### src/rtl/conv_window_seq_if.sv
// conv_window_seq_if
//   Bundles the sequencer's command inputs and its RAM/accumulator-facing
//   outputs into one port.
//   master : the window sequencer (drives RAM address, kernel tap, strobes)
//   slave  : the surrounding system (issues start/kernel, consumes outputs)
// Signals:
//   start      frame request, sampled only while the sequencer is idle
//   kernel     K*K binary kernel mask, bit (kr*K+kc), bit 0 = top-left
//   ram_addr   pixel read address (RAM has 1-cycle read latency)
//   ram_en     RAM read enable
//   ker_val    kernel bit aligned with the RAM data currently returned
//   res_rst    clear the accumulator for the next window
//   res_valid  accumulator holds a finished window sum this cycle
//   out_addr   output pixel index, valid with res_valid
//   busy       frame in progress
//   done       one-cycle pulse at frame end
interface conv_window_seq_if #(
    parameter int K  = 3,
    parameter int AW = 6
) ();
    logic              start;
    logic [K*K-1:0]    kernel;
    logic [AW-1:0]     ram_addr;
    logic              ram_en;
    logic              ker_val;
    logic              res_rst;
    logic              res_valid;
    logic [AW-1:0]     out_addr;
    logic              busy;
    logic              done;

    modport master (
        input  start, kernel,
        output ram_addr, ram_en, ker_val, res_rst, res_valid, out_addr, busy, done
    );

    modport slave (
        output start, kernel,
        input  ram_addr, ram_en, ker_val, res_rst, res_valid, out_addr, busy, done
    );
endinterface

### src/rtl/conv_window_seq.sv
// conv_window_seq
//   Walks a KxK window over a row-major IMG_W x IMG_H image held in a
//   synchronous RAM, without padding. For every window it clears the
//   downstream accumulator, issues the K*K pixel reads together with the
//   matching kernel bit (delayed one cycle to line up with RAM data), waits
//   for the last read to return, then flags the finished sum with its
//   output pixel index. Every output is a register.
// Ports:
//   clk   rising-edge clock
//   rstn  asynchronous active-low reset; abandons any frame in progress
//   bus   conv_window_seq_if.master (start/kernel in; RAM address/enable,
//         ker_val, res_rst, res_valid, out_addr, busy, done out)
module conv_window_seq #(
    parameter int IMG_W = 8,
    parameter int IMG_H = 8,
    parameter int K     = 3,
    parameter int AW    = 6
) (
    input  logic                   clk,
    input  logic                   rstn,
    conv_window_seq_if.master      bus
);

    localparam int KK    = K * K;
    localparam int OUT_W = IMG_W - K + 1;
    localparam int OUT_H = IMG_H - K + 1;

    localparam logic [AW-1:0] ONE      = AW'(1);
    localparam logic [AW-1:0] K_A      = AW'(K);
    localparam logic [AW-1:0] K_LAST   = AW'(K - 1);
    localparam logic [AW-1:0] IMG_W_A  = AW'(IMG_W);
    localparam logic [AW-1:0] OUT_W_A  = AW'(OUT_W);
    localparam logic [AW-1:0] COL_LAST = AW'(OUT_W - 1);
    localparam logic [AW-1:0] ROW_LAST = AW'(OUT_H - 1);

    typedef enum logic [2:0] {
        IDLE,
        CLEAR,
        TAP,
        FLUSH,
        WRITE,
        DONE
    } state_t;

    state_t          state_q;
    logic [KK-1:0]   kernel_q;
    logic [AW-1:0]   win_row_q;
    logic [AW-1:0]   win_col_q;
    logic [AW-1:0]   kr_q;
    logic [AW-1:0]   kc_q;
    logic [AW-1:0]   ram_addr_q;
    logic [AW-1:0]   out_addr_q;
    logic            ram_en_q;
    logic            ker_val_q;
    logic            res_rst_q;
    logic            res_valid_q;
    logic            busy_q;
    logic            done_q;

    logic [AW-1:0]   kr_d;
    logic [AW-1:0]   kc_d;
    logic [AW-1:0]   win_row_d;
    logic [AW-1:0]   win_col_d;
    logic [AW-1:0]   first_addr_d;
    logic [AW-1:0]   tap_addr_d;
    logic [AW-1:0]   out_addr_d;
    logic [AW-1:0]   tap_idx;
    logic [KK-1:0]   ker_shift;
    logic            ker_bit;
    logic            last_tap;
    logic            last_win;

    // Counter successors and address arithmetic. All products stay below
    // IMG_W*IMG_H, which fits AW bits, so AW-wide unsigned math is exact.
    always_comb begin
        last_tap = (kr_q == K_LAST) && (kc_q == K_LAST);
        last_win = (win_row_q == ROW_LAST) && (win_col_q == COL_LAST);

        kr_d = kr_q;
        kc_d = kc_q + ONE;
        if (kc_q == K_LAST) begin
            kc_d = '0;
            kr_d = kr_q + ONE;
        end

        win_row_d = win_row_q;
        win_col_d = win_col_q + ONE;
        if (win_col_q == COL_LAST) begin
            win_col_d = '0;
            win_row_d = win_row_q + ONE;
        end

        first_addr_d = win_row_q * IMG_W_A + win_col_q;
        // Only consumed when the current tap is not the last one, so kr_d
        // never runs past K-1 here.
        tap_addr_d   = (win_row_q + kr_d) * IMG_W_A + win_col_q + kc_d;
        out_addr_d   = win_row_q * OUT_W_A + win_col_q;

        tap_idx   = kr_q * K_A + kc_q;
        ker_shift = kernel_q >> tap_idx;
        ker_bit   = ker_shift[0];
    end

    // Control FSM. Outputs are loaded on the edge that enters the state in
    // which they must be visible, so each output reflects its state exactly.
    // ker_val is loaded during TAP with the bit of the tap being read, so it
    // lands in the same cycle as that tap's RAM data.
    always_ff @(posedge clk or negedge rstn) begin
        if (!rstn) begin
            state_q     <= IDLE;
            kernel_q    <= '0;
            win_row_q   <= '0;
            win_col_q   <= '0;
            kr_q        <= '0;
            kc_q        <= '0;
            ram_addr_q  <= '0;
            out_addr_q  <= '0;
            ram_en_q    <= 1'b0;
            ker_val_q   <= 1'b0;
            res_rst_q   <= 1'b0;
            res_valid_q <= 1'b0;
            busy_q      <= 1'b0;
            done_q      <= 1'b0;
        end else begin
            case (state_q)
                IDLE: begin
                    ker_val_q <= 1'b0;
                    if (bus.start) begin
                        kernel_q  <= bus.kernel;
                        win_row_q <= '0;
                        win_col_q <= '0;
                        kr_q      <= '0;
                        kc_q      <= '0;
                        busy_q    <= 1'b1;
                        res_rst_q <= 1'b1;
                        state_q   <= CLEAR;
                    end
                end

                CLEAR: begin
                    res_rst_q  <= 1'b0;
                    kr_q       <= '0;
                    kc_q       <= '0;
                    ram_en_q   <= 1'b1;
                    ram_addr_q <= first_addr_d;
                    ker_val_q  <= 1'b0;
                    state_q    <= TAP;
                end

                TAP: begin
                    ker_val_q <= ker_bit;
                    if (last_tap) begin
                        ram_en_q <= 1'b0;
                        state_q  <= FLUSH;
                    end else begin
                        kr_q       <= kr_d;
                        kc_q       <= kc_d;
                        ram_addr_q <= tap_addr_d;
                    end
                end

                FLUSH: begin
                    ker_val_q   <= 1'b0;
                    res_valid_q <= 1'b1;
                    out_addr_q  <= out_addr_d;
                    state_q     <= WRITE;
                end

                WRITE: begin
                    res_valid_q <= 1'b0;
                    if (last_win) begin
                        done_q  <= 1'b1;
                        state_q <= DONE;
                    end else begin
                        win_row_q <= win_row_d;
                        win_col_q <= win_col_d;
                        res_rst_q <= 1'b1;
                        state_q   <= CLEAR;
                    end
                end

                DONE: begin
                    done_q  <= 1'b0;
                    busy_q  <= 1'b0;
                    state_q <= IDLE;
                end

                default: begin
                    state_q <= IDLE;
                end
            endcase
        end
    end

    assign bus.ram_addr  = ram_addr_q;
    assign bus.ram_en    = ram_en_q;
    assign bus.ker_val   = ker_val_q;
    assign bus.res_rst   = res_rst_q;
    assign bus.res_valid = res_valid_q;
    assign bus.out_addr  = out_addr_q;
    assign bus.busy      = busy_q;
    assign bus.done      = done_q;

endmodule

### src/flat_wrapper.sv
// flat-port wrapper written by rule: the top's interface ports become plain ports
module conv_window_seq_flat 
#(
    parameter int IMG_W = 8,
    parameter int IMG_H = 8,
    parameter int K     = 3,
    parameter int AW    = 6
)
  (clk, rstn, bus_start, bus_kernel, bus_ram_addr, bus_ram_en, bus_ker_val, bus_res_rst, bus_res_valid, bus_out_addr, bus_busy, bus_done);
  conv_window_seq_if #(.K(K), .AW(AW)) bus_i ();
  input  logic clk;
  input  logic rstn;
  input wire logic [$bits(bus_i.start)-1:0] bus_start;
  input wire logic [$bits(bus_i.kernel)-1:0] bus_kernel;
  output wire logic [$bits(bus_i.ram_addr)-1:0] bus_ram_addr;
  output wire logic [$bits(bus_i.ram_en)-1:0] bus_ram_en;
  output wire logic [$bits(bus_i.ker_val)-1:0] bus_ker_val;
  output wire logic [$bits(bus_i.res_rst)-1:0] bus_res_rst;
  output wire logic [$bits(bus_i.res_valid)-1:0] bus_res_valid;
  output wire logic [$bits(bus_i.out_addr)-1:0] bus_out_addr;
  output wire logic [$bits(bus_i.busy)-1:0] bus_busy;
  output wire logic [$bits(bus_i.done)-1:0] bus_done;
  assign bus_i.start = bus_start;
  assign bus_i.kernel = bus_kernel;
  assign bus_ram_addr = bus_i.ram_addr;
  assign bus_ram_en = bus_i.ram_en;
  assign bus_ker_val = bus_i.ker_val;
  assign bus_res_rst = bus_i.res_rst;
  assign bus_res_valid = bus_i.res_valid;
  assign bus_out_addr = bus_i.out_addr;
  assign bus_busy = bus_i.busy;
  assign bus_done = bus_i.done;
  conv_window_seq #(.IMG_W(IMG_W), .IMG_H(IMG_H), .K(K), .AW(AW)) u_core (.clk(clk), .rstn(rstn), .bus(bus_i));
endmodule
### config.mk
export PLATFORM = ihp-sg13g2
export DESIGN_NAME = conv_window_seq_flat
export DESIGN_NICKNAME = d
export VERILOG_FILES = /design/src/rtl/conv_window_seq_if.sv /design/src/rtl/conv_window_seq.sv /design/src/flat_wrapper.sv
export SDC_FILE = /design/constraint.sdc
export NUM_CORES = 1
export LEC_CHECK = 0
export BUFFER_PORTS_ARGS = -buffer_cell sg13g2_buf_4
export CAP_MARGIN = 40
export CORE_UTILIZATION = 55
export DETAILED_ROUTE_END_ITERATION = 10
export GPL_ROUTABILITY_DRIVEN = 0
export PLACE_DENSITY_LB_ADDON = 0.1
export SKIP_LAST_GASP = 1
export SYNTH_ARGS = -nofsm -noshare
export SYNTH_HDL_FRONTEND = slang
export SYNTH_SLANG_ARGS = --single-unit
export TNS_END_PERCENT = 30
### constraint.sdc
create_clock -name clk -period 1.4 [get_ports clk]
set_input_delay 0.21 -clock clk [delete_from_list [all_inputs] [get_ports clk]]
set_output_delay 0.21 -clock clk [all_outputs]
set_load 0.01 [all_outputs]
# ---- After elaboration in Yosys (flattened, before gate mapping)
# Cells that the tools add are included.
# W data, S select, Z words.
dict set report classes {
  add_sub_neg 10
  multipliers 2
  eq_ne 15
  n_shift 1
  muxes 29
  n_reduce_logical 22
}
# op n
set ops {}
lappend ops {{$mux W6} 10}
lappend ops {{$pmux W6 S2} 3}
lappend ops {{$pmux W6 S3} 2}
lappend ops {{$add A6 B6 Y6} 5}
lappend ops {{$add A6 B1 Y6 const B} 4}
lappend ops {{$pmux W3 S5} 1}
lappend ops {{$eq A6 B2 Y1 const B} 2}
lappend ops {{$eq A6 B3 Y1 const B} 2}
lappend ops {{$reduce_and A2 Y1} 6}
lappend ops {{$reduce_bool A2 Y1} 6}
lappend ops {{$pmux W1 S2} 5}
lappend ops {{$mux W3} 3}
lappend ops {{$reduce_and A3 Y1} 3}
lappend ops {{$shr A9 B6 Y1} 1}
lappend ops {{$eq A3 B2 Y1 const B} 2}
lappend ops {{$eq A3 B3 Y1 const B} 2}
lappend ops {{$mul A6 B2 Y5 const B} 1}
lappend ops {{$mul A6 B2 Y6 const B} 1}
lappend ops {{$ne A2 B1 Y1 const B} 3}
lappend ops {{$ne A2 B2 Y1 const B} 3}
lappend ops {{$reduce_bool A3 Y1} 2}
lappend ops {{$mux W1} 4}
lappend ops {{$reduce_and A4 Y1} 1}
lappend ops {{$add A3 B3 Y3} 1}
lappend ops {{5 further kinds} 6}
dict set report totals {
  ff_bits 54
  input_bits 12
  wordCells 93
}

# ---- Logic depth before layout (Yosys ltp)
# Gate-level depths: netlist of the first run.
dict set report depth {
  word_depth 7
  depth_mapped 11
}

# ---- Worst setup path after synthesis of the first run
# No wires, ideal clock.
dict set report synth_path {
  path_type {reg-to-reg}
  startpoint {register u_core.kc_q[1]}
  endpoint {register u_core.ram_addr_q[3], in the netlist u_core.bus.ram_addr[3]}
  t_arrival_ns 1.239
  slack_ns 0.033
  stages_incl_launch_ff 10
  path_buffers 1
  path_cell_list {dfrbpq_1 nor2b_2 nand3_1 buf_4 xnor2_1 xor2_1 xnor2_1 o21ai_1 xnor2_1 o21ai_1}
}
dict set report synth_between {
  elab_chain_cells 7
  word_cells_on_any_way 12
  classes_between {add/sub (4); eq/ne (2); mux (4); reduce/logical (2)}
}
# item line
set synth_rtl {}
lappend synth_rtl {{start: declaration} conv_window_seq.sv:50} ;# logic [AW-1:0] kc_q;
lappend synth_rtl {{start signal: assignment} conv_window_seq.sv:157} ;# kc_q <= kc_d;
lappend synth_rtl {{$eq A6 B2 Y1} {conv_window_seq.sv:76, conv_window_seq.sv:81}}
lappend synth_rtl {{$mux W6} conv_window_seq.sv:81} ;# if (kc_q == K_LAST) begin
lappend synth_rtl {{$add A3 B3 Y3} conv_window_seq.sv:96} ;# tap_addr_d = (win_row_q + kr_d) * IMG_W_A + win_col_q + kc_d;
lappend synth_rtl {{$add A6 B6 Y6 (2 in a row)} conv_window_seq.sv:96}
lappend synth_rtl {{$mux W6} conv_window_seq.sv:152} ;# if (last_tap) begin
lappend synth_rtl {{$pmux W6 S2} conv_window_seq.sv:125} ;# case (state_q)
lappend synth_rtl {{end signal: assignment} conv_window_seq.sv:145} ;# ram_addr_q <= first_addr_d;
lappend synth_rtl {{end signal: assignment} conv_window_seq.sv:158} ;# ram_addr_q <= tap_addr_d;
lappend synth_rtl {{end: declaration} conv_window_seq.sv:51} ;# logic [AW-1:0] ram_addr_q;
# Parallel ways exist; a longest one is shown, timed or not. The select of a mux whose other input is x is not followed.
# A chain may end at the register's enable or synchronous reset.

# ---- Worst setup path after layout of the first run
dict set report layout_path {
  startpoint {register u_core.kc_q[1]}
  endpoint {register u_core.kr_q[2]}
}
dict set report layout_between {
  elab_chain_cells 4
  word_cells_on_any_way 7
  classes_between {eq/ne (2); mux (3); reduce/logical (2)}
}
# item line
set layout_rtl {}
lappend layout_rtl {{$eq A6 B2 Y1 *} {conv_window_seq.sv:76, conv_window_seq.sv:81}}
lappend layout_rtl {{$mux W6 or $logic_and A1 B1 Y1 (tied branches)} {conv_window_seq.sv:81, conv_window_seq.sv:76}}
lappend layout_rtl {{$mux W6 or $ne A2 B2 Y1 (tied branches)} -}
lappend layout_rtl {{$pmux W6 S3 or $reduce_and A3 Y1 (tied branches)} -}
lappend layout_rtl {{end signal: assignment} conv_window_seq.sv:156} ;# kr_q <= kr_d;
lappend layout_rtl {{end: declaration} conv_window_seq.sv:49} ;# logic [AW-1:0] kr_q;
# Every way passes the cells marked *; elsewhere a longest branch is shown, timed or not. The select of a mux whose other input is x is not followed.

==> results of run 1 <==
[where the power goes]
part | internal [mW] | switching (mW)
logic | 0.0213 | 0.0268
clock network | 0.242 | 0.346
registers | 2.03 | 0
total | 2.30 | 0.373
[timing repair]
item / 4_1_cts / 5_1_grt
gates resized for setup: 8 / 24
setup buffers: 4 / 12
pin swaps: 9 / 22
setup endpoints to repair: 4 / 22
[worst max-delay path: cells and delay by family (launching register included)]
kind / cells / cell delay (ns)
compound gates: 3 / 0.32
simple gates: 4 / 0.53
flops: 1 / 0.21
buf+inv: 2 / 0.24
[stage by stage]
stage	setup WS [ns]	cells	hold WS, ns	area (um2)
global route	-0.1184	578	0.1322	8043
global placement	0.009748	552	0.2740	7677
finish	-0.02225	578	0.1627	8043
detailed placement	-0.05104	552	0.2783	7677
floorplan	0.03330	465	0.2872	6929
CTS	-0.008044	567	0.1501	7867
[cells by family after synthesis]
group | synth area share (%)
mux | 5.813
xor+xnor | 10.68
flops | 38.18
simple gates | 21.68
compound gates | 15.21
buf+inv | 8.432
[path summary, 6_finish.rpt]
check	startpoint	end	slack, ns	cells after the start
worst max-delay path	u_core.kc_q[1]	u_core.kr_q[2]	-0.02	9
worst min-delay path	bus_kernel[4]	u_core.kernel_q[4]	0.16	2
worst max register to register	u_core.kc_q[1]	u_core.kr_q[2]	-0.02	9
worst min register to register	u_core.bus.out_addr[5]	u_core.bus.out_addr[5]	0.29	2
max in group asynchronous	rstn	u_core.kr_q[2]	0.82	3
min in group asynchronous	rstn	u_core.win_row_q[3]	0.20	1
[cells in the mapped netlist]
master	count
a21oi_2	2
nor3_1	11
mux2_1	18
nand3_1	19
dfrbpq_1	54
and3_2	1
nand2b_1	19
a22oi_1	11
xnor2_1	41
buf_2	10
nand2_1	41
nor2b_2	1
a221oi_1	2
buf_4	4
and2_1	9
nand3b_1	7
inv_1	23
o21ai_1	53
nor4_1	2
nand4_1	12
nor4_2	1
nor3_2	1
a21oi_1	31
nor2_1	27
buf_8	7
xor2_1	10
buf_1	20
nor2_2	3
mux4_1	2
or2_1	2
nor2b_1	8
and4_1	2
a21o_1	9
and3_1	2
[placed cells by master (no fill, tap or decap), drive strengths merged, types with 3 or more instances in the layout]
cell type    n
and3         3
inv         25
nand2       41
nor2        30
nand3b       7
mux2        18
a21oi       33
o21ai       53
a21o         9
dfrbpq      54
nor3        12
nor4         3
and2         9
nand4       12
nor2b        9
a22oi       11
xnor2       41
nand2b      19
xor2        10
buf        152
nand3       19
[per-layer routing]
| metal | up-vias | track usage, % | wire [um] | part of all wire, % |
|---|---|---|---|---|
| Metal2 | 1602 | 21.21 | 6889 | 52 |
| Metal5 | - | 0 | 36 | 0.27 |
| Metal1 | 1859 | - | - | - |
| Metal4 | 2 | 0.1704 | 617 | 4.7 |
| Metal3 | 106 | 12.94 | 5685 | 43 |
[sequential cells by signal, indices dropped and copies added, names as in the netlist]
register,flops
u_core.state_q,3
u_core.bus.ram_en,1
u_core.kr_q,6
u_core.bus.ker_val,1
u_core.kc_q,6
u_core.win_col_q,6
u_core.bus.res_rst,1
u_core.bus.busy,1
u_core.bus.done,1
u_core.kernel_q,9
u_core.bus.res_valid,1
u_core.win_row_q,6
u_core.bus.ram_addr,6
u_core.bus.out_addr,6
[cell type report]
class	instances	area (um2)
multi-input combinational	347	3727
fill	629	4217
clock inverter	2	10.89
inverter	23	125.2
clock buffer	9	130.6
timing repair buffer	143	1392
sequential	54	2658
==> impl_results.md, run 1 <==
- Outcome: finished, violations left
- Violated checks: setup timing
- Tap cell count: 0
- Worst VDD drop: 0.004650 V
- Max stage delay cell, worst path: dfrbpq_2
- Initial Utilization: between 50% and 60%
- DRC viols: 0
- First-pass GRT wire length: approximately 21 mm
- Starting DRT DRC Count: approximately 210
- Slew @ Worst Pin: 0.2635 ns
- FP Rows: 29
- Relative slew slack: 89.49%
- Top cell type's share of synthesized area: 38.18%
- Largest net degree at the start of global routing: 9
- Vias in the first global route: ~3500
- Max-fanout violation count: 0
- Clock transition at the registers of the reported paths: 0.05 ns
- Max Fclk: about 700 MHz
- Clk_skew: 0.004624 ns
- Post-synth net total: 477
- Synth Warn #: 1
- Worst min path class: input pin to flip-flop
- Port Buffers: 29
- Layout Nets: 590
- Critical Path Sink Type: flip-flop
- Share of cells above drive strength 1: between 10% and 20%
- Leakage: just over 300 nW
- Final total power: 2.669 mW
- Netlist Area Pre-Place: 6929 um2
- Die Ht: 147.2 um
- Syn_area_per_cell: 14.90 um2
- Die Width: 147.2 um
- Num CTS Buffers: 9
- Layout area overhead: 16.08%
- Die Area: 21680 um2
- CP startpoint kind: flip-flop
- DR WL/cell: 22.89 um
- Overflow after GRT: 0
- TritonCTS clock tree: built
- Maxcap violations: 0
- Clock root buffer: buf_4
- PwrDens: 331.8 nW/um2
- Dominant cell type by area after synthesis: dfrbpq_1
- WP data arrival: 1.53 ns
- #FFs+latches synth: 54
- Hold Fails Final Rpt: 0
- Min setup slack post-route: -0.02225 ns
- Drt first pass iters: 4
- Largest stage delay, worst path: 0.21 ns
- Most used cell along the critical path: buf_4
- Sequential fraction of the synthesis area: 38.18%
- Initial antenna violation count: 0
- Largest cells by area after synthesis: dfrbpq_1, xnor2_1, o21ai_1
- Worst Path Required: between 1.5 and 2 ns
- Period minus WS final: between 1 and 1.5 ns
- CP cell instances: nor2b_2 > and3_2 > nand4_1 > o21ai_1 > buf_4 > nor2_2 > buf_4 > a21oi_2 > a21oi_1
- Final Setup Violations: 2
- Synth cell types: 34
- # hold bufs at CTS: 0
- ANT cells: 0
- Final core utilization: 65.61%
- RSZ-0062 raised after global routing: yes
- H-tree levels: 3
- Worst Path Max Fanout: 6
- Detailed Place HPWL: 10.32 mm
- GRT Total Usage: 8.330%
- Period utilization: 101.6%
- Vias: 3569
- Setup tns final: -0.03308 ns
- Slew Viols, Final: 0
- # IOs: 30
- Gate Count Post-Synth: roughly 470
- Worst-Skew Late Latency: 0.23 ns
- Routed wire length: 13.23 mm
- Post-route ant nets: 0
- Kind of critical path: flip-flop to flip-flop
- Clk sinks: 54
- Clock Tree Buf Depth: 2
- Vias/cell: 6.175
- Core Area: about 12000 um2
(Power assumes the default switching activity.)
==> inputs of run 2 (changes only) <==
- ABC_AREA: unset -> 1
- BUFFER_PORTS_ARGS: -buffer_cell sg13g2_buf_4 -> -buffer_cell sg13g2_buf_2
==> run 2 against run 1 <==
Compared with the run above: the flow still finishes with violations (setup timing); total power rose by 130%; worst hold slack worse by 0.029 ns; global-route usage is 0.15 points higher; critical path depth is 9 higher; clock power is 7.6% higher; count of clock-buffer cells in the layout grew 5; wire length decreased by 9.4%; worst setup slack got worse by 0.25 ns; register-to-register slack got worse by 0.25 ns; critical path type unchanged; critical endpoint is now u_core.bus.ram_addr[5]; largest power group unchanged; highest routed layer unchanged.
==> impl_results.md, run 2 <==
- Kind of critical path: flip-flop to flip-flop (unchanged)
- Drt first pass iters: 4 (unchanged)
- R2R setup slack: -0.28 ns (was -0.02 ns)
- WP data arrival: 1.79 ns (was 1.53 ns)
- Largest stage delay, worst path: 0.20 ns (was 0.21 ns)
- FP Rows: 28 (was 29)
- Final Setup Violations: 3 (was 2)
- Worst-Skew Late Latency: 0.24 ns (was 0.23 ns)
- Worst Path Max Fanout: 5 (was 6)
- # IOs: 30 (unchanged)
- ANT cells: 0 (unchanged)
- TritonCTS clock tree: built (unchanged)
- Clock Tree Buf Depth: 2 (unchanged)
- # hold bufs at CTS: 0 (unchanged)
- Violated checks: setup timing (unchanged)
- Outcome: finished, violations left (unchanged)
- Gate Count Post-Synth: 462 (was 465)
- Most used cell along the critical path: nand3_1 (was buf_4)
- Clk_skew: 0.008723 ns (was 0.004624 ns)
- Hold worst-path end: u_core.kernel_q[5] (was u_core.kernel_q[4])
- Reg-to-Reg End: u_core.bus.ram_addr[5] (was u_core.kr_q[2])
- Post-synth net total: 474 (was 477)
- Most instantiated library cell after synthesis: nand2_1 (was dfrbpq_1)
- Routed wire length: 11.98 mm (was 13.23 mm)
- Slew Viols, Final: 0 (unchanged)
- Fillers: 613 (was 629)
- Initial Utilization: 56.49% (was 56.52%)
- Most frequent cells in the layout: buf_1, inv_1, nand2_1, dfrbpq_1, o21ai_1 (was buf_1, o21ai_1, dfrbpq_1, buf_4, xnor2_1)
- Final non-filler cell total: 597 (was 578)
- Share of cells above drive strength 1: 15.24% (was 15.22%)
- Vias: 3300 (was 3569)
- Leakage: 277.0 nW (was 308.9 nW)
- DRC viols: 0 (unchanged)
- Most flop-heavy register: u_core.kernel_q (unchanged)
- Initial antenna violation count: 0 (unchanged)
- Cell Area, Placed: 7158 um2 (was 7677 um2)
- Placed cells: 570 (was 552)
- DR WL/cell: 20.07 um (was 22.89 um)
- PwrDens: 804.1 nW/um2 (was 331.8 nW/um2)
- Worst VDD drop: 0.01926 V (was 0.004650 V)
- Vias in the first global route: 3363 (was 3482)
- Min setup slack post-route: -0.2751 ns (was -0.02225 ns)
- Clk sinks: 54 (unchanged)
- Dominant cell type by area after synthesis: dfrbpq_1 (unchanged)
- Tap cell count: 0 (unchanged)
- Layout Nets: 604 (was 590)
- Syn_area_per_cell: 13.91 um2 (was 14.90 um2)
- Overflow after GRT: 0 (unchanged)
- Worst Path Required: 1.52 ns (was 1.51 ns)
- #FFs+latches synth: 54 (unchanged)
- Top cell type's share of synthesized area: 41.15% (was 38.18%)
- Reg2reg path depth: 18 (was 9)
- Vias/cell: 5.528 (was 6.175)
- Sequential fraction of the synthesis area: 41.15% (was 38.18%)
- Worst min path class: input pin to flip-flop (unchanged)
- Most common library cells after synthesis: nand2_1, inv_1, dfrbpq_1 (was dfrbpq_1, o21ai_1, nand2_1, xnor2_1, a21oi_1)
- Clock transition at the registers of the reported paths: 0.05 ns (about the same)
- Largest net degree at the start of global routing: 9 (unchanged)
- Port Buffers: 29 (unchanged)
- Synth cell types: 33 (was 34)
- Max Fclk: 597.0 MHz (was 703.1 MHz)
- Die Ht: 143.1 um (was 147.2 um)
- Reg2reg start: u_core.kc_q[2] (was u_core.kc_q[1])
- Num CTS Buffers: 9 (unchanged)
- First-pass GRT wire length: 19.77 mm (was 21.07 mm)
- Layout area overhead: 16.68% (was 16.08%)
- Max FFs per register: 9 (unchanged)
- Maxcap violations: 0 (unchanged)
- Hold Fails Final Rpt: 0 (unchanged)
- Most common cell after layout, fill and taps aside: buf_1 (unchanged)
- Netlist Area Pre-Place: 6428 um2 (was 6929 um2)
- Critical Path Sink Type: flip-flop (unchanged)
- Clock root buffer: buf_4 (unchanged)
- Relative slew slack: 88.25% (was 89.49%)
- Hold Startpoint: bus_kernel[5] (was bus_kernel[4])
- Die Area: 20480 um2 (was 21680 um2)
- Design Area, Final: 7501 um2 (was 8043 um2)
- Core Area: 11380 um2 (was 12260 um2)
- CP cell instances: nor2_2 > buf_1 > nand2_2 > nor2b_2 > nand2_2 > nand3_1 > buf_4 > buf_1 > nand3_1 > nand3_1 > nand2_2 > nor2_2 > a21oi_2 > inv_1 > a21oi_1 > nand2_1 > nand3_1 > a21oi_2 (was nor2b_2 > and3_2 > nand4_1 > o21ai_1 > buf_4 > nor2_2 > buf_4 > a21oi_2 > a21oi_1)
- H-tree levels: 3 (unchanged)
- Period utilization: 119.6% (was 101.6%)
- CP startpoint kind: flip-flop (unchanged)
- Slew @ Worst Pin: 0.2947 ns (was 0.2635 ns)
- Post-route ant nets: 0 (unchanged)
- Synth Warn #: 1 (unchanged)
- Largest cells by area after synthesis: dfrbpq_1, xnor2_1, nand2_1 (was dfrbpq_1, xnor2_1, o21ai_1)
- Period minus WS final: 1.675 ns (was 1.422 ns)
- Die Width: 143.1 um (was 147.2 um)
- Main synth FF type: dfrbpq_1 (unchanged)
- GRT Total Usage: 8.476% (was 8.330%)
- RSZ-0062 raised after global routing: yes (unchanged)
- Starting DRT DRC Count: 177 (was 207)
- WHS Path Cells: 3 (was 2)
- Max stage delay cell, worst path: dfrbpq_2 (unchanged)
- Detailed Place HPWL: 9.605 mm (was 10.32 mm)
- Max-fanout violation count: 0 (unchanged)
==> run 2: cell types whose count changed after synthesis, sizes merged, moves of 7 or more <==
cell	before	now
buf	41	20
nand2b	19	8
mux2	18	7
a21o	9	2
nand2	41	76
xnor2	41	34
nor2	30	44
o21ai	53	41
inv	23	70
==> run 2: kinds of logic after synthesis <==
logic type,Yosys count,share of synthesized area [%]
flops,54,41.15
mux,7,1.976
buf+inv,90,10.87
compound gates,87,12.70
xor+xnor,45,10.16
simple gates,179,23.14
==> run 2: cell type report <==
cell class | count | area [um2] | area share, %
multi-input cells | 318 | 3130 | 41.73
flip-flops and latches | 54 | 2662 | 35.49
repair buffers | 139 | 1125 | 15.00
inverters | 70 | 406.4 | 5.418
clock buffers | 14 | 166.9 | 2.225
clock inverters | 2 | 10.89 | 0.1451
==> run 2: how the worst max path moves through the flow <==
stage | startpoint | endpoint | slack [ns] | cells after the start
2_1_floorplan | u_core.kc_q[0] | u_core.bus.ram_addr[5] | -0.12 | 18
5_1_grt | u_core.kc_q[1] | u_core.bus.ram_addr[5] | -0.43 | 18
3_3_place_gp | u_core.kc_q[1] | u_core.bus.ram_addr[5] | -0.19 | 16
3_5_place_dp | u_core.kc_q[1] | u_core.bus.ram_addr[5] | -0.30 | 14
6_report | u_core.kc_q[2] | u_core.bus.ram_addr[5] | -0.28 | 18
4_1_cts | u_core.kc_q[1] | u_core.bus.ram_addr[5] | -0.23 | 18
==> run 2: worst max-delay path, delay by kind of cell, from the launching register on <==
family / cells / cell delay, ns
AND/OR/NAND/NOR: 11 / 0.82
buffers and inverters: 4 / 0.34
flip-flops: 1 / 0.20
AO/OA/AOI/OAI: 3 / 0.18
==> run 2: per-layer routing <==
layer | GRT usage, % | vias up | wire length, um
Metal5 | 0 | - | 10
Metal4 | 0 | 2 | 227
Metal3 | 13.68 | 59 | 5152
Metal2 | 21.05 | 1447 | 6592
Metal1 | - | 1792 | -
==> run 2: timing repair <==
| action | in CTS | in global routing |
|---|---|---|
| pin swaps | 8 | 8 |
| resized for setup | 9 | 14 |
| endpoints found under the setup margin | 16 | 36 |
| setup buffers | 11 | 1 |
==> run 2: stage by stage <==
step	hold WS [ns]	setup TNS, ns	total power [mW]	util (%)	setup WS [ns]
after global routing	0.09972	-2.658	6.462	65.91	-0.4282
after detailed placement	0.2824	-0.8900	5.295	62.90	-0.2961
after floorplan	0.2785	-0.3216	4.553	-	-0.1227
after global placement	0.2791	-0.4917	5.240	62.90	-0.1947
final	0.1334	-0.7360	6.031	65.91	-0.2751
after CTS	0.1234	-0.8657	5.993	65.51	-0.2270
==> run 2: where the power goes <==
part | total [mW] | switching (mW) | internal, mW
Combinational | 2.46 | 1.39 | 1.07
Clock | 0.634 | 0.352 | 0.282
Sequential | 2.94 | 0.186 | 2.75
Total | 6.03 | 1.93 | 4.10
==> inputs of run 3 (changes only) <==
- CORE_UTILIZATION: 55 -> 56
- CTS_BUF_LIST: unset -> sg13g2_buf_4
==> run 3 against run 2 <==
Compared with the run above: the run still ends with setup timing unresolved; largest power group unchanged; worst setup slack worse by 0.049 ns; critical path depth stayed put; utilization is 2.7 points higher; register-to-register slack worse by 0.05 ns; flip-flop and latch count stayed put; wire length is 2.9% higher; sequential power hardly changed; combinational power is 2% higher; sequential share of layout area hardly changed; via count is 1.5% higher; total power is 0.32% higher.
==> impl_results.md, run 3 (synthesis gave the netlist of run 2 again) <==
- Layout area overhead: 16.14% (was 16.68%)
- Violated checks: setup timing (unchanged)
- Period minus WS final: 1.724 ns (was 1.675 ns)
- Initial Utilization: 59.11% (was 56.49%)
- H-tree levels: 3 (unchanged)
- Port Buffers: 29 (unchanged)
- Most frequent cells in the layout: buf_1, inv_1, nand2_1, dfrbpq_1, o21ai_1 (unchanged)
- Final Setup Violations: 13 (was 3)
- Worst setup path end: u_core.bus.ram_addr[4] (was u_core.bus.ram_addr[5])
- First-pass GRT wire length: 20.10 mm (was 19.77 mm)
- Die Area: 20200 um2 (was 20480 um2)
- Kind of critical path: flip-flop to flip-flop (unchanged)
- Min setup slack post-route: -0.3241 ns (was -0.2751 ns)
- Tap cell count: 0 (unchanged)
- Clock root buffer: buf_4 (unchanged)
- Fillers: 567 (was 613)
- Max-fanout violation count: 0 (unchanged)
- Worst-Skew Late Latency: 0.24 ns (about the same)
- Share of cells above drive strength 1: 14.77% (was 15.24%)
- GRT Total Usage: 8.686% (was 8.476%)
- Leakage: 246.7 nW (was 277.0 nW)
- Routed wire length: 12.34 mm (was 11.98 mm)
- Cell Int Power: 4.063 mW (was 4.100 mW)
- FP Rows: 27 (was 28)
- Reg-to-Reg End: u_core.bus.ram_addr[4] (was u_core.bus.ram_addr[5])
- Core Area: 10880 um2 (was 11380 um2)
- # IOs: 30 (unchanged)
- Switching Fraction: 32.84% (was 32.01%)
- ANT cells: 0 (unchanged)
- Post-route ant nets: 0 (unchanged)
- Overflow after GRT: 0 (unchanged)
- Die Width: 142.1 um (was 143.1 um)
- Comb power frac: 41.4% (was 40.8%)
- Area of the multi-input gates: 3141 um2 (was 3130 um2)
- RSZ-0062 raised after global routing: yes (unchanged)
- Sw power: 1.987 mW (was 1.931 mW)
- R2R setup slack: -0.32 ns (was -0.28 ns)
- Clk sinks: 54 (unchanged)
- Cell Area, Placed: 7140 um2 (was 7158 um2)
- Starting DRT DRC Count: 195 (was 177)
- Reg2reg start: u_core.kc_q[1] (was u_core.kc_q[2])
- Max stage delay cell, worst path: dfrbpq_2 (unchanged)
- Final total power: 6.050 mW (was 6.031 mW)
- Most common cell after layout, fill and taps aside: buf_1 (unchanged)
- Most flop-heavy register: u_core.kernel_q (unchanged)
- Relative slew slack: 89.45% (was 88.25%)
- # hold bufs at CTS: 0 (unchanged)
- Die Ht: 142.1 um (was 143.1 um)
- Final non-filler cell total: 596 (was 597)
- Worst Path Required: 1.52 ns (about the same)
- Vias in the first global route: 3337 (was 3363)
- Period utilization: 123.2% (was 119.6%)
- Detailed Place HPWL: 9.956 mm (was 9.605 mm)
- Clock transition at the registers of the reported paths: 0.06 ns (was 0.05 ns)
- Most used cell along the critical path: nand2_2 (was nand3_1)
- Clock power frac: 10.4% (was 10.5%)
- Clock Tree Buf Depth: 2 (unchanged)
- Sequential Power Share: 48.3% (was 48.7%)
- Design Area, Final: 7466 um2 (was 7501 um2)
- Largest stage delay, worst path: 0.23 ns (was 0.20 ns)
- Initial antenna violation count: 0 (unchanged)
- Critical path startpoint: u_core.kc_q[1] (was u_core.kc_q[2])
- Sequential cell area: 2651 um2 (was 2662 um2)
- Slew @ Worst Pin: 0.2646 ns (was 0.2947 ns)
- Worst Path Max Fanout: 3 (was 5)
- Critical Path Sink Type: flip-flop (unchanged)
- Reg2reg path depth: 18 (unchanged)
- Layout Nets: 603 (was 604)
- Slew Viols, Final: 0 (unchanged)
- CP cell instances: inv_8 > nor2_2 > buf_1 > nor2b_2 > nand2_2 > buf_1 > buf_1 > nand2_1 > nand2_2 > nand3_1 > nand3_1 > nand2_2 > nand2_2 > a21oi_2 > inv_1 > xnor2_1 > o21ai_1 > o21ai_1 (was nor2_2 > buf_1 > nand2_2 > nor2b_2 > nand2_2 > nand3_1 > buf_4 > buf_1 > nand3_1 > nand3_1 > nand2_2 > nor2_2 > a21oi_2 > inv_1 > a21oi_1 > nand2_1 > nand3_1 > a21oi_2)
- Worst min path class: input pin to flip-flop (unchanged)
- Max FFs per register: 9 (unchanged)
- Worst VDD drop: 0.01067 V (was 0.01926 V)
- Max Fclk: 580.0 MHz (was 597.0 MHz)
- Drt first pass iters: 4 (unchanged)
- WP data arrival: 1.84 ns (was 1.79 ns)
- Placed cells: 569 (was 570)
- PwrDens: 810.4 nW/um2 (was 804.1 nW/um2)
- Largest net degree at the start of global routing: 9 (unchanged)
- CP startpoint kind: flip-flop (unchanged)
- Vias/cell: 5.617 (was 5.528)
- TritonCTS clock tree: built (unchanged)
- Clk_skew: 0.009570 ns (was 0.008723 ns)
- DRC viols: 0 (unchanged)
- DR WL/cell: 20.70 um (was 20.07 um)
- Outcome: finished, violations left (unchanged)
- Vias: 3348 (was 3300)
- Num CTS Buffers: 9 (unchanged)
- Hold Fails Final Rpt: 0 (unchanged)
- Maxcap violations: 0 (unchanged)
[run 3: cell types whose count changed in the layout (fill, tap and decap cells not counted), moves of 2 or more]
cell | before | now
a21oi_1 | 36 | 34
buf_1 | 105 | 97
a21oi_2 | 2 | 4
buf_2 | 34 | 38
dfrbpq_1 | 45 | 51
inv_1 | 66 | 72
dfrbpq_2 | 9 | 3
[run 3: critical path: cells and delay by family, from the launching register on]
kind                      cells  cell delay [ns]
buffers and inverters         5             0.30
DFF                           1             0.23
and+or+nand+nor               9             0.71
AOI/OAI and AO/OA             3             0.24
xor gates and xnor gates      1             0.10
[run 3: through the flow]
step	TNS (ns)	utilization, %	hold WS, ns	setup WS, ns
6_report	-1.238	68.65	0.1386	-0.3241
5_1_grt	-5.329	68.65	0.1058	-0.4525
4_1_cts	-1.308	68.17	0.1266	-0.2737
3_5_place_dp	-1.335	65.65	0.2819	-0.3182
3_3_place_gp	-0.5382	65.65	0.2783	-0.2032
2_1_floorplan	-0.3216	-	0.2785	-0.1227
[run 3: how the worst min path moves through the flow]
stage	from	to	slack (ns)	cells after the start
2_1_floorplan	u_core.win_row_q[5]	u_core.win_row_q[5]	0.28	2
3_3_place_gp	u_core.bus.ram_addr[0]	u_core.bus.ram_addr[0]	0.28	2
3_5_place_dp	u_core.bus.ram_addr[0]	u_core.bus.ram_addr[0]	0.28	2
4_1_cts	bus_kernel[1]	u_core.kernel_q[1]	0.13	3
5_1_grt	bus_kernel[1]	u_core.kernel_q[1]	0.11	3
6_report	bus_kernel[1]	u_core.kernel_q[1]	0.14	3
[run 3: per-layer routing]
| metal | vias up | global-route usage [%] | share of wire (%) | wire length (um) |
|---|---|---|---|---|
| Metal3 | 87 | 13.51 | 42 | 5165 |
| Metal4 | 0 | 0 | 3.0 | 371 |
| Metal5 | - | 0 | 0 | 0 |
| Metal1 | 1785 | - | - | - |
| Metal2 | 1476 | 22.22 | 55 | 6798 |
[run 3: cell type report]
cell class,instances,share of cell area [%]
clock inverters,7,0.5103
flip-flops and latches,54,35.50
clock buffers,9,1.750
inverters,70,5.419
multi-input cells,318,42.07
repair buffers,138,14.75
[run 3: timing repair]
item,in CTS,in global routing
setup buffers,8,4
resized for setup,14,7
pin swaps,9,10
setup endpoints to repair,23,32
[run 3: power groups by stage]
stage	combinational (mW)	clock [mW]	sequential [mW]
after floorplan	1.60	0	2.95
after global placement	2.27	0	2.95
after detailed placement	2.33	0	2.96
after CTS	2.44	0.640	2.92
after global routing	2.81	0.698	2.96
final	2.50	0.627	2.92
